File: src/rtl/pipe_id_ex_if.sv
// ID/EX boundary bundle: decode-side _IN fields and execute-side _OUT fields.
// PC_IN/PC_OUT exist only when PIPE_ID_EX_PC_EN is defined.
interface pipe_id_ex_if #(parameter int WIDTH = 32);
  logic             STALL_IN;
  logic             FLUSH_IN;
  logic [3:0]       ALUOP_IN;
  logic             ALUSRC_IN;
  logic             REGWRITE_IN;
  logic             MEMTOREG_IN;
  logic             MEMWRITE_IN;
  logic             MEMREAD_IN;
  logic [4:0]       ARS1_IN;
  logic [4:0]       ARS2_IN;
  logic [4:0]       ARD_IN;
  logic [WIDTH-1:0] RS1_IN;
  logic [WIDTH-1:0] RS2_IN;
  logic [WIDTH-1:0] IMMEDIATE_IN;
  logic [3:0]       ALUOP_OUT;
  logic             ALUSRC_OUT;
  logic             REGWRITE_OUT;
  logic             MEMTOREG_OUT;
  logic             MEMWRITE_OUT;
  logic             MEMREAD_OUT;
  logic [4:0]       ARS1_OUT;
  logic [4:0]       ARS2_OUT;
  logic [4:0]       ARD_OUT;
  logic [WIDTH-1:0] RS1_OUT;
  logic [WIDTH-1:0] RS2_OUT;
  logic [WIDTH-1:0] IMMEDIATE_OUT;
`ifdef PIPE_ID_EX_PC_EN
  logic [WIDTH-1:0] PC_IN;
  logic [WIDTH-1:0] PC_OUT;
`endif

  // master: decode stage / hazard unit side; slave: the pipeline register itself
  modport master (
`ifdef PIPE_ID_EX_PC_EN
    output PC_IN, input PC_OUT,
`endif
    output STALL_IN, FLUSH_IN, ALUOP_IN, ALUSRC_IN, REGWRITE_IN, MEMTOREG_IN,
    output MEMWRITE_IN, MEMREAD_IN, ARS1_IN, ARS2_IN, ARD_IN, RS1_IN, RS2_IN,
    output IMMEDIATE_IN,
    input  ALUOP_OUT, ALUSRC_OUT, REGWRITE_OUT, MEMTOREG_OUT, MEMWRITE_OUT,
    input  MEMREAD_OUT, ARS1_OUT, ARS2_OUT, ARD_OUT, RS1_OUT, RS2_OUT,
    input  IMMEDIATE_OUT
  );

  modport slave (
`ifdef PIPE_ID_EX_PC_EN
    input PC_IN, output PC_OUT,
`endif
    input  STALL_IN, FLUSH_IN, ALUOP_IN, ALUSRC_IN, REGWRITE_IN, MEMTOREG_IN,
    input  MEMWRITE_IN, MEMREAD_IN, ARS1_IN, ARS2_IN, ARD_IN, RS1_IN, RS2_IN,
    input  IMMEDIATE_IN,
    output ALUOP_OUT, ALUSRC_OUT, REGWRITE_OUT, MEMTOREG_OUT, MEMWRITE_OUT,
    output MEMREAD_OUT, ARS1_OUT, ARS2_OUT, ARD_OUT, RS1_OUT, RS2_OUT,
    output IMMEDIATE_OUT
  );
endinterface

File: src/rtl/pipe_id_ex_reg.sv
// ID/EX pipeline register, 1-cycle latency; priority rst > flush (bubble) > stall (hold) > load.
// Optional PC field is enabled by defining PIPE_ID_EX_PC_EN.
module pipe_id_ex_reg #(
  parameter int WIDTH = 32
) (
  input  logic          clk,
  input  logic          rst,
  pipe_id_ex_if.slave   bus
);

  typedef struct packed {
`ifdef PIPE_ID_EX_PC_EN
    logic [WIDTH-1:0] pc;
`endif
    logic [3:0]       aluop;
    logic             alusrc;
    logic             regwrite;
    logic             memtoreg;
    logic             memwrite;
    logic             memread;
    logic [4:0]       ars1;
    logic [4:0]       ars2;
    logic [4:0]       ard;
    logic [WIDTH-1:0] rs1;
    logic [WIDTH-1:0] rs2;
    logic [WIDTH-1:0] imm;
  } stage_t;

  stage_t w_stage_in;
  stage_t r_stage;

  always_comb begin
    w_stage_in          = '0;
`ifdef PIPE_ID_EX_PC_EN
    w_stage_in.pc       = bus.PC_IN;
`endif
    w_stage_in.aluop    = bus.ALUOP_IN;
    w_stage_in.alusrc   = bus.ALUSRC_IN;
    w_stage_in.regwrite = bus.REGWRITE_IN;
    w_stage_in.memtoreg = bus.MEMTOREG_IN;
    w_stage_in.memwrite = bus.MEMWRITE_IN;
    w_stage_in.memread  = bus.MEMREAD_IN;
    w_stage_in.ars1     = bus.ARS1_IN;
    w_stage_in.ars2     = bus.ARS2_IN;
    w_stage_in.ard      = bus.ARD_IN;
    w_stage_in.rs1      = bus.RS1_IN;
    w_stage_in.rs2      = bus.RS2_IN;
    w_stage_in.imm      = bus.IMMEDIATE_IN;
  end

  // Clearing with a constant keeps X on the data inputs out of the flops.
  always_ff @(posedge clk) begin
    if (rst) begin
      r_stage <= '0;
    end else if (bus.FLUSH_IN) begin
      r_stage <= '0;
    end else if (!bus.STALL_IN) begin
      r_stage <= w_stage_in;
    end
  end

`ifdef PIPE_ID_EX_PC_EN
  assign bus.PC_OUT        = r_stage.pc;
`endif
  assign bus.ALUOP_OUT     = r_stage.aluop;
  assign bus.ALUSRC_OUT    = r_stage.alusrc;
  assign bus.REGWRITE_OUT  = r_stage.regwrite;
  assign bus.MEMTOREG_OUT  = r_stage.memtoreg;
  assign bus.MEMWRITE_OUT  = r_stage.memwrite;
  assign bus.MEMREAD_OUT   = r_stage.memread;
  assign bus.ARS1_OUT      = r_stage.ars1;
  assign bus.ARS2_OUT      = r_stage.ars2;
  assign bus.ARD_OUT       = r_stage.ard;
  assign bus.RS1_OUT       = r_stage.rs1;
  assign bus.RS2_OUT       = r_stage.rs2;
  assign bus.IMMEDIATE_OUT = r_stage.imm;

endmodule

File: src/flat_wrapper.sv
// flat-port wrapper written by rule: the top's interface ports become plain ports
module pipe_id_ex_reg_flat 
#(
  parameter int WIDTH = 32
)
  (clk, rst, bus_STALL_IN, bus_FLUSH_IN, bus_ALUOP_IN, bus_ALUSRC_IN, bus_REGWRITE_IN, bus_MEMTOREG_IN, bus_MEMWRITE_IN, bus_MEMREAD_IN, bus_ARS1_IN, bus_ARS2_IN, bus_ARD_IN, bus_RS1_IN, bus_RS2_IN, bus_IMMEDIATE_IN, bus_ALUOP_OUT, bus_ALUSRC_OUT, bus_REGWRITE_OUT, bus_MEMTOREG_OUT, bus_MEMWRITE_OUT, bus_MEMREAD_OUT, bus_ARS1_OUT, bus_ARS2_OUT, bus_ARD_OUT, bus_RS1_OUT, bus_RS2_OUT, bus_IMMEDIATE_OUT);
  pipe_id_ex_if #(.WIDTH(WIDTH)) bus_i ();
  input  logic clk;
  input  logic rst;
  input wire logic [$bits(bus_i.STALL_IN)-1:0] bus_STALL_IN;
  input wire logic [$bits(bus_i.FLUSH_IN)-1:0] bus_FLUSH_IN;
  input wire logic [$bits(bus_i.ALUOP_IN)-1:0] bus_ALUOP_IN;
  input wire logic [$bits(bus_i.ALUSRC_IN)-1:0] bus_ALUSRC_IN;
  input wire logic [$bits(bus_i.REGWRITE_IN)-1:0] bus_REGWRITE_IN;
  input wire logic [$bits(bus_i.MEMTOREG_IN)-1:0] bus_MEMTOREG_IN;
  input wire logic [$bits(bus_i.MEMWRITE_IN)-1:0] bus_MEMWRITE_IN;
  input wire logic [$bits(bus_i.MEMREAD_IN)-1:0] bus_MEMREAD_IN;
  input wire logic [$bits(bus_i.ARS1_IN)-1:0] bus_ARS1_IN;
  input wire logic [$bits(bus_i.ARS2_IN)-1:0] bus_ARS2_IN;
  input wire logic [$bits(bus_i.ARD_IN)-1:0] bus_ARD_IN;
  input wire logic [$bits(bus_i.RS1_IN)-1:0] bus_RS1_IN;
  input wire logic [$bits(bus_i.RS2_IN)-1:0] bus_RS2_IN;
  input wire logic [$bits(bus_i.IMMEDIATE_IN)-1:0] bus_IMMEDIATE_IN;
  output wire logic [$bits(bus_i.ALUOP_OUT)-1:0] bus_ALUOP_OUT;
  output wire logic [$bits(bus_i.ALUSRC_OUT)-1:0] bus_ALUSRC_OUT;
  output wire logic [$bits(bus_i.REGWRITE_OUT)-1:0] bus_REGWRITE_OUT;
  output wire logic [$bits(bus_i.MEMTOREG_OUT)-1:0] bus_MEMTOREG_OUT;
  output wire logic [$bits(bus_i.MEMWRITE_OUT)-1:0] bus_MEMWRITE_OUT;
  output wire logic [$bits(bus_i.MEMREAD_OUT)-1:0] bus_MEMREAD_OUT;
  output wire logic [$bits(bus_i.ARS1_OUT)-1:0] bus_ARS1_OUT;
  output wire logic [$bits(bus_i.ARS2_OUT)-1:0] bus_ARS2_OUT;
  output wire logic [$bits(bus_i.ARD_OUT)-1:0] bus_ARD_OUT;
  output wire logic [$bits(bus_i.RS1_OUT)-1:0] bus_RS1_OUT;
  output wire logic [$bits(bus_i.RS2_OUT)-1:0] bus_RS2_OUT;
  output wire logic [$bits(bus_i.IMMEDIATE_OUT)-1:0] bus_IMMEDIATE_OUT;
  assign bus_i.STALL_IN = bus_STALL_IN;
  assign bus_i.FLUSH_IN = bus_FLUSH_IN;
  assign bus_i.ALUOP_IN = bus_ALUOP_IN;
  assign bus_i.ALUSRC_IN = bus_ALUSRC_IN;
  assign bus_i.REGWRITE_IN = bus_REGWRITE_IN;
  assign bus_i.MEMTOREG_IN = bus_MEMTOREG_IN;
  assign bus_i.MEMWRITE_IN = bus_MEMWRITE_IN;
  assign bus_i.MEMREAD_IN = bus_MEMREAD_IN;
  assign bus_i.ARS1_IN = bus_ARS1_IN;
  assign bus_i.ARS2_IN = bus_ARS2_IN;
  assign bus_i.ARD_IN = bus_ARD_IN;
  assign bus_i.RS1_IN = bus_RS1_IN;
  assign bus_i.RS2_IN = bus_RS2_IN;
  assign bus_i.IMMEDIATE_IN = bus_IMMEDIATE_IN;
  assign bus_ALUOP_OUT = bus_i.ALUOP_OUT;
  assign bus_ALUSRC_OUT = bus_i.ALUSRC_OUT;
  assign bus_REGWRITE_OUT = bus_i.REGWRITE_OUT;
  assign bus_MEMTOREG_OUT = bus_i.MEMTOREG_OUT;
  assign bus_MEMWRITE_OUT = bus_i.MEMWRITE_OUT;
  assign bus_MEMREAD_OUT = bus_i.MEMREAD_OUT;
  assign bus_ARS1_OUT = bus_i.ARS1_OUT;
  assign bus_ARS2_OUT = bus_i.ARS2_OUT;
  assign bus_ARD_OUT = bus_i.ARD_OUT;
  assign bus_RS1_OUT = bus_i.RS1_OUT;
  assign bus_RS2_OUT = bus_i.RS2_OUT;
  assign bus_IMMEDIATE_OUT = bus_i.IMMEDIATE_OUT;
  pipe_id_ex_reg #(.WIDTH(WIDTH)) u_core (.clk(clk), .rst(rst), .bus(bus_i));
endmodule
File: config.mk
export PLATFORM = ihp-sg13g2
export DESIGN_NAME = pipe_id_ex_reg_flat
export DESIGN_NICKNAME = d
export VERILOG_FILES = /design/src/rtl/pipe_id_ex_if.sv /design/src/rtl/pipe_id_ex_reg.sv /design/src/flat_wrapper.sv
export SDC_FILE = /design/constraint.sdc
export NUM_CORES = 1
export LEC_CHECK = 0
export BUFFER_PORTS_ARGS = -buffer_cell sg13g2_buf_2
export CAP_MARGIN = 10
export CORE_MARGIN = 20
export CORE_UTILIZATION = 54
export DETAILED_ROUTE_END_ITERATION = 8
export PLACE_DENSITY = 0.92
export SETUP_SLACK_MARGIN = 0.4
export SLEW_MARGIN = 25
export SYNTH_ARGS = -nofsm -noshare
export SYNTH_HDL_FRONTEND = slang
export SYNTH_SLANG_ARGS = --single-unit
File: constraint.sdc
create_clock -name clk -period 1.4 [get_ports clk]
set_input_delay 0.14 -clock clk [delete_from_list [all_inputs] [get_ports clk]]
set_output_delay 0.14 -clock clk [all_outputs]
set_load 0.01 [all_outputs]
==> summary.txt, run 1 <==
Clocking
  • Clock latency on the worst-skew pair: 0.42 ns
  • TritonCTS clock tree: built
  • CTS root buf: buf_4
  • Longest Clk Path Bufs: 3
  • # resized after CTS: 0
  • Reg clk slew, reported paths: 0.04 ns
  • Sink Count: 120
  • H-tree depth: 5
  • TritonCTS buffer count: 49

Detailed routing
  • Initial DRC count: 449
  • DRC errors left: 0
  • Post-route ant nets: 0
  • Metal3 wire len: 13150 um
  • Via count: 6158
  • Via density per instance: 5.619
  • DR top layer: Metal5
  • Metal2 WL: 18110 um
  • Drt first pass iters: 5
  • DR WL Metal4: 3340 um
  • Post-Route WL: 34650 um
  • Routed WL per cell: 31.61 um

Critical path
  • CP Buf/Inv Count: 1
  • Slowest stage cell, crit path: dfrbpq_1
  • Top delay family on crit path: flip-flops
  • Crit path DAT: 0.78 ns
  • Slowest cell delay on critical path: 0.24 ns
  • CP Cell Sequence: buf_2
  • CP Launch Type: flop
  • Maximum fanout along the worst path: 2
  • Worst Setup End Kind: output port
  • Crit Path Class: flop to output port
  • Required time of the worst setup path: 1.26 ns

Power and ir drop
  • P_leak: 0.3168 uW
  • Power Total: 8479 uW
  • Power per cell area: 529.7 nW/um2
  • Worst VDD drop: 13890 uV

STA
  • Final Setup Violations: 0
  • Fmax: 1082 MHz
  • RSZ-0062 raised after global routing: no
  • Max-fanout violation count: 1
  • Period utilisation layout: 66.04%
  • Slew HR: 91.98%
  • Final TNS setup: 0 ns
  • Final Hold Vio Count: 0
  • Max Transition Viols Final: 0
  • Setup Skew: 0 ns
  • Worst slew pin tran: 0.2011 ns
  • Min Clock Period, post-route: 0.9246 ns

Min path
  • Hold WC Path Type: input port to flop

Synth
  • Simple-Gate Fraction of Synth Area: 19.02%
  • XOR/XNOR share of the synthesized area: 0%
  • Count of cell types in the netlist: 12
  • Post-synthesis mux area share: 0%
  • Post-Syn Area: 10350 um2
  • Largest family of logic cells by synthesized area: simple AND/OR/NAND/NOR gates
  • Post-Syn Instances: 523
  • Syn Area/Cell: 19.79 um2
  • Sequential area share after synthesis: 56.80%
  • Complex-gate fraction of the synthesized area: 15.78%
  • Yosys warns: 1
  • Flops & latches, synth: 120

GRT
  • All-Layer GR Usage: 14.47%
  • Global-route wire length before repair: 49750 um
  • Vias in the first global route: 6126
  • Largest net degree at the start of global routing: 17
  • GRT overflow: 0
  • Initial antenna violation count: 0

Finish
  • Final nets: 1214
  • Util after Layout: 87.52%
  • Area of the multi-input gates: 3602 um2
  • Ratio of cells with drive above 1 in the final layout: 37.14%
  • P&R area growth vs syn: 54.66%
  • Final Instance Area: 16010 um2
  • Final cell count without fillers: 1096
  • Register area: 5879 um2
  • Fillers: 490
  • N_diodes: 0

Floorplanning
  • Core box area: 18290 um2
  • Initial Utilization: 56.59%
  • N_taps: 0
  • Die Width: 178.4 um
  • Num rows: 35
  • Chip height: 178.4 um
  • Io pins: 244
  • Die area: 31840 um2

Placement
  • Hpwl dp: 19630 um
  • PortBufs: 243
  • Placement Cell Area: 13150 um2
  • Placed Cells: 919
  • Gpl congestion: 0.6053

Job
  • Max-cap violations: 0

Status
  • Violated checks: max-fanout violations
  • Status: finished with violations
[where the power goes]
group	internal (uW)	total, uW	switching (uW)
logic	450	846	396
registers	4760	4800	42.9
clock network	1710	2830	1120
total	6920	8480	1560
[placed cells by master (no fill, tap or decap)]
cell type      count
nand2b_1         120
inv_1              8
dlygate4sd3_1    120
a21oi_2          100
dfrbpq_1         120
nand2_1          120
buf_8             17
or2_1              1
buf_2            256
a21oi_1           20
buf_4             34
buf_1             60
tiehi            120
[metrics by stage]
stage,hold WS (ns),setup WS (ns)
after floorplan,0.2522,0.7345
after global placement,0.2822,0.4275
after detailed placement,0.2869,0.2995
after CTS,0.01935,0.5190
after global routing,0.009445,0.4175
final,0.02507,0.4754
[cell families (layout without fill, tap and decap cells)]
| group | after synthesis | in the layout |
|---|---|---|
| compound gates | 120 | 120 |
| flops | 120 | 120 |
| simple gates | 241 | 241 |
| buf+inv | 41 | 495 |
| other cells | 1 | 120 |
[synthesized netlist by cell type, drive strengths merged]
cell type	instances	area [um2]
dfrbpq	120	5879
a21oi	120	1633
or2	1	9.072
tiehi	1	7.258
nand2b	120	1089
nand2	120	870.9
buf	41	861.8
[layer usage]
layer,vias to the layer above,track usage [%]
Metal5,-,0
Metal4,8,2.033
Metal3,440,19.14
Metal2,2904,39.31
Metal1,2806,-
[path summary, 6_finish.rpt]
check | from | end | slack (ns) | depth (start not counted)
setup / recovery | u_core.bus.IMMEDIATE_OUT[19] | bus_IMMEDIATE_OUT[19] | 0.48 | 1
hold / removal | rst | u_core.bus.IMMEDIATE_OUT[8] | 0.03 | 3
setup reg to reg | u_core.bus.IMMEDIATE_OUT[19] | u_core.bus.IMMEDIATE_OUT[19] | 0.82 | 2
hold reg to reg | u_core.bus.RS1_OUT[31] | u_core.bus.RS1_OUT[31] | 0.30 | 2
[sequential cells by signal, indices dropped and copies added, names as in the netlist]
name and flops:
u_core.bus.ALUOP_OUT 4, u_core.bus.ALUSRC_OUT 1, u_core.bus.ARD_OUT 5, u_core.bus.ARS1_OUT 5, u_core.bus.ARS2_OUT 5, u_core.bus.IMMEDIATE_OUT 32
u_core.bus.MEMREAD_OUT 1, u_core.bus.MEMTOREG_OUT 1, u_core.bus.MEMWRITE_OUT 1, u_core.bus.REGWRITE_OUT 1, u_core.bus.RS1_OUT 32, u_core.bus.RS2_OUT 32
[cell type report]
cell class                 count  share of cell area, %
timing repair buffer         438                  29.71
clock inverter                 8                 0.2720
multi-input combinational    361                  22.50
clock buffer                  49                  5.350
sequential                   120                  36.73
tie                          120                  5.441
[timing repair]
item | in CTS | in global routing
hold endpoints to repair | 120 | 0
hold buffers | 120 | 0
endpoints found under the setup margin | 0 | 0
setup buffers | 0 | 0
(Power assumes the default switching activity.)
==> run 2, diff against run 1 <==
--- a/config.mk
+++ b/config.mk
@@ -8,9 +8,9 @@
 export BUFFER_PORTS_ARGS = -buffer_cell sg13g2_buf_2
 export CAP_MARGIN = 10
 export CORE_MARGIN = 20
-export CORE_UTILIZATION = 54
+export CORE_UTILIZATION = 45
 export DETAILED_ROUTE_END_ITERATION = 8
-export PLACE_DENSITY = 0.92
+export PLACE_DENSITY = 0.82
 export SETUP_SLACK_MARGIN = 0.4
 export SLEW_MARGIN = 25
 export SYNTH_ARGS = -nofsm -noshare
==> constraint.sdc (replaced) <==
create_clock -name clk -period 0.8 [get_ports clk]
set_input_delay 0.08 -clock clk [delete_from_list [all_inputs] [get_ports clk]]
set_output_delay 0.08 -clock clk [all_outputs]
set_load 0.01 [all_outputs]
==> run 2 against run 1 <==
  * The run ends with negative hold slack, max-fanout violations unresolved
  * Clock-buffer cell count is the same
  * Cell area grew 29%
  * Total power up 130%
  * Utilization up 5.0 points
  * Critical endpoint is now bus_MEMTOREG_OUT
  * Largest power group is now the clock network
==> summary.txt, run 2 (synthesis results as in run 1) <==
Clocking
  • Sink Count: 120
  • Longest Clk Path Bufs: 3
  • H-tree depth: 5
  • CTS root buf: buf_8
  • TritonCTS buffer count: 49
  • Clock latency on the worst-skew pair: 0.37 ns
  • TritonCTS clock tree: built
  • Reg clk slew, reported paths: 0.03 ns

STA
  • Hold_ws: -0.07098 ns
  • Final Hold Vio Count: 4
  • Min Clock Period, post-route: 0.7675 ns
  • Worst slew pin tran: 0.2110 ns
  • Period utilisation layout: 95.93%
  • RSZ-0062 raised after global routing: yes
  • Max Transition Viols Final: 0
  • Max-fanout violation count: 1
  • Slew HR: 91.59%
  • Fmax: 1303 MHz
  • Final Setup Violations: 0
  • Setup Skew: 0 ns

Power and ir drop
  • P_leak: 0.4176 uW
  • Worst VDD drop: 10680 uV
  • Power per cell area: 940.0 nW/um2
  • Power Total: 19390 uW

Floorplanning
  • Num rows: 39
  • N_taps: 0
  • Chip height: 191.7 um
  • Core box area: 22290 um2
  • Die Width: 191.7 um
  • Io pins: 244
  • Die area: 36730 um2
  • Initial Utilization: 46.43%

Detailed routing
  • Post-Route WL: 48290 um
  • DRC errors left: 0
  • Routed WL per cell: 38.35 um
  • Via count: 7533
  • Initial DRC count: 1035
  • Via density per instance: 5.983
  • Post-route ant nets: 0
  • Drt first pass iters: 5

Critical path
  • Slowest stage cell, crit path: dfrbpq_1
  • CP Cell Sequence: buf_2
  • Worst Setup End Kind: output port
  • Crit path DAT: 0.69 ns
  • CP Launch Type: flop
  • Maximum fanout along the worst path: 2
  • Required time of the worst setup path: 0.72 ns
  • Slowest cell delay on critical path: 0.20 ns
  • CP Buf/Inv Count: 1
  • Top delay family on crit path: flip-flops
  • Crit Path Class: flop to output port

GRT
  • Largest net degree at the start of global routing: 17
  • Initial antenna violation count: 0
  • All-Layer GR Usage: 13.48%
  • Vias in the first global route: 6556
  • Global-route wire length before repair: 53830 um
  • GRT overflow: 0

Placement
  • PortBufs: 243
  • Hpwl dp: 19560 um
  • Gpl congestion: 0.5953

Status
  • Status: finished with violations
  • Violated checks: negative hold slack, max-fanout violations

Finish
  • Final nets: 1377
  • Leading cell types in the layout, fill and taps excluded: buf_2 (247), buf_8 (157)
  • Ratio of cells with drive above 1 in the final layout: 60.92%
  • P&R area growth vs syn: 99.30%
  • N_diodes: 0
  • Leading cell type in the layout, fill and taps excluded: buf_2

Min path
  • Hold WC Path Type: input port to flop

Job
  • Max-cap violations: 0
==> run 2: timing repair <==
item	4_1_cts	5_1_grt
pin swaps	35	13
hold endpoints to repair	120	6
endpoints found under the setup margin	240	240
setup buffers	88	74
resized for setup	209	220
hold buffers	114	2
==> run 2: layout make-up <==
cell class	instances	area [um2]
clock buffer	49	1504
clock inverter	8	43.55
fill	446	1664
multi-input combinational	361	4146
sequential	120	6049
tie	120	870.9
timing repair buffer	601	8012
==> run 2: where the power goes <==
group	total [uW]	internal [uW]	switching [uW]
Sequential	8520	8400	117
Clock	8720	5960	2760
Combinational	2150	1200	946
==> run 2: worst paths after layout <==
check | from | end | slack (ns) | depth (start not counted)
worst min register to register | u_core.bus.IMMEDIATE_OUT[23] | u_core.bus.IMMEDIATE_OUT[23] | 0.31 | 2
worst max-delay path | u_core.bus.MEMTOREG_OUT | bus_MEMTOREG_OUT | 0.03 | 1
worst min-delay path | bus_ARS2_IN[0] | u_core.bus.ARS2_OUT[0] | -0.07 | 3
worst max register to register | u_core.bus.REGWRITE_OUT | u_core.bus.REGWRITE_OUT | 0.14 | 4
==> run 2: layer usage <==
metal	routed length, um	up-vias	GRT usage, %
Metal2	24500	3735	37.62
Metal5	65	-	0
Metal3	18030	653	17.99
Metal1	-	3135	-
Metal4	5692	10	0.7230
==> run 2: through the flow <==
step	TNS (ns)	std cells	util [%]	instance area, um2	worst slack, ns
detailed placement	-1.445	924	61.20	13640	-0.2448
CTS	0	1183	83.70	18660	0.04498
global placement	0	922	61.14	13630	0.03069
floorplan	0	642	-	11230	0.1945
global route	0	1259	92.54	20630	0.002508
finish	0	1259	92.54	20630	0.03253
==> run 3, diff against run 2 <==
--- a/config.mk
+++ b/config.mk
@@ -10,7 +10,7 @@
 export CORE_MARGIN = 20
 export CORE_UTILIZATION = 45
 export DETAILED_ROUTE_END_ITERATION = 8
-export PLACE_DENSITY = 0.82
+export PLACE_DENSITY_LB_ADDON = 0.1
 export SETUP_SLACK_MARGIN = 0.4
 export SLEW_MARGIN = 25
 export SYNTH_ARGS = -nofsm -noshare
==> run 3 against run 2 <==
  * The run still ends with negative hold slack, max-fanout violations unresolved
  * Die area is the same
  * Clock-buffer cell count is the same
  * Hold slack lost 0.020 ns
  * Critical path depth is the same
  * Utilization shrank 2.7 points
  * Combinational power shrank 9%
==> summary.txt, run 3 (synthesis results as in run 1) <==
Detailed routing
  • Drt first pass iters: 5
  • DRC errors left: 0
  • Via density per instance: 5.391
  • Via count: 6766
  • Post-route ant nets: 0
  • Routed WL per cell: 31.53 um
  • Post-Route WL: 39570 um
  • Initial DRC count: 633

Critical path
  • Slowest stage cell, crit path: dfrbpq_1
  • Reg2reg setup slack: 0.11 ns
  • Crit Path Class: flop to output port
  • R2R Path End: u_core.bus.RS1_OUT[31]
  • CP Buf/Inv Count: 1
  • Reg2Reg Launch Point: u_core.bus.RS1_OUT[31]
  • Maximum fanout along the worst path: 2
  • Slowest cell delay on critical path: 0.21 ns
  • Required time of the worst setup path: 0.72 ns
  • Crit path DAT: 0.70 ns
  • CP Launch Type: flop
  • Top delay family on crit path: flip-flops
  • CP Cell Sequence: buf_2
  • Cell count of the worst reg-to-reg path: 4
  • Worst Setup End Kind: output port

Finish
  • Util after Layout: 89.80%
  • Final Instance Area: 20020 um2
  • Leading cell types in the layout, fill and taps excluded: buf_2 (260), buf_8 (129), nand2b_1 (120), buf_1 (120), tiehi (120)
  • Final nets: 1373
  • Final cell count without fillers: 1255
  • Area of the multi-input gates: 4106 um2
  • P&R area growth vs syn: 93.41%
  • N_diodes: 0
  • Fillers: 555
  • Register area: 6007 um2
  • Ratio of cells with drive above 1 in the final layout: 57.05%
  • Leading cell type in the layout, fill and taps excluded: buf_2

Min path
  • Hold WC Path Type: input port to flop
  • Beginning of the worst hold path: bus_IMMEDIATE_IN[10]
  • Worst Hold Depth: 3
  • Hold path endpoint: u_core.bus.IMMEDIATE_OUT[10]

GRT
  • Metal4 Usage GRT: 0.4902%
  • Vias in the first global route: 6212
  • Largest net degree at the start of global routing: 17
  • GRT Metal3 Usage: 15.55%
  • All-Layer GR Usage: 11.38%
  • Gr busiest metal: Metal2
  • Global-route wire length before repair: 46360 um
  • GRT overflow: 0
  • Metal2 Use GR: 31.41%
  • Initial antenna violation count: 0

STA
  • Fmax: 1288 MHz
  • Max Transition Viols Final: 0
  • Setup Skew: 0 ns
  • Worst slew pin tran: 0.2382 ns
  • Max-fanout violation count: 1
  • Final Setup Violations: 0
  • Hold_ws: -0.09123 ns
  • Min Clock Period, post-route: 0.7764 ns
  • Slew HR: 90.50%
  • Final Hold Vio Count: 8
  • RSZ-0062 raised after global routing: yes
  • Period utilisation layout: 97.05%

Floorplanning
  • N_taps: 0
  • Io pins: 244
  • Chip height: 191.7 um
  • Die area: 36730 um2
  • Core box area: 22290 um2
  • Num rows: 39
  • Initial Utilization: 46.43%
  • Die Width: 191.7 um

Clocking
  • H-tree depth: 5
  • Longest Clk Path Bufs: 3
  • CTS root buf: buf_8
  • TritonCTS clock tree: built
  • Reg clk slew, reported paths: 0.02 ns
  • TritonCTS buffer count: 49
  • Clock latency on the worst-skew pair: 0.37 ns
  • Sink Count: 120

Placement
  • Placement Cell Area: 13640 um2
  • Gpl congestion: 0.5968
  • Hpwl dp: 20040 um
  • PortBufs: 243
  • Placed Cells: 926

Job
  • Max-cap violations: 0

Power and ir drop
  • Worst VDD drop: 9948 uV
  • P_leak: 0.4162 uW
  • Power per cell area: 945.8 nW/um2
  • Power Total: 18930 uW

Status
  • Status: finished with violations
  • Violated checks: negative hold slack, max-fanout violations
==> run 3: worst max-delay path by stage <==
| stage | startpoint | to | slack, ns | cells past startpoint |
|---|---|---|---|---|
| global route | u_core.bus.RS1_OUT[31] | bus_RS1_OUT[31] | -0.04 | 1 |
| finish | u_core.bus.RS1_OUT[31] | bus_RS1_OUT[31] | 0.02 | 1 |
| detailed placement | bus_FLUSH_IN | u_core.bus.IMMEDIATE_OUT[10] | 0.007 | 5 |
| floorplan | bus_FLUSH_IN | u_core.bus.ARD_OUT[0] | 0.19 | 5 |
| CTS | u_core.bus.RS1_OUT[12] | bus_RS1_OUT[12] | 0.04 | 1 |
| global placement | bus_FLUSH_IN | u_core.bus.IMMEDIATE_OUT[2] | 0.03 | 5 |
==> run 3: final cells by class <==
| class | instances | area share, % |
|---|---|---|
| clock buffer | 49 | 7.515 |
| clock inverter | 8 | 0.2175 |
| multi-input combinational | 361 | 20.51 |
| sequential | 120 | 30.01 |
| tie | 120 | 4.351 |
| timing repair buffer | 597 | 37.39 |
==> run 3: power breakdown <==
| group | switching [uW] | total [uW] | internal, uW |
|---|---|---|---|
| clock | 2530 | 8480 | 5950 |
| combinational | 839 | 1960 | 1120 |
| sequential | 94.9 | 8490 | 8390 |
| total | 3460 | 18900 | 15500 |
==> run 3: through the flow <==
stage	TNS [ns]	worst slack, ns
final	0	0.02361
after global routing	-0.05014	-0.03643
after CTS	0	0.04059
after detailed placement	0	0.006509
after global placement	0	0.02934
after floorplan	0	0.1945
==> run 3: what timing repair did <==
action	in CTS	in global routing
hold endpoints to repair	120	11
endpoints found under the setup margin	240	240
gates resized for setup	177	174
hold buffers	110	2
setup buffers	90	70
pin swaps	24	6
==> run 3: metal layers <==
layer	vias to the layer above	wire, um
Metal4	2	2560
Metal2	3283	22450
Metal3	356	14540
Metal1	3125	-
Metal5	-	14
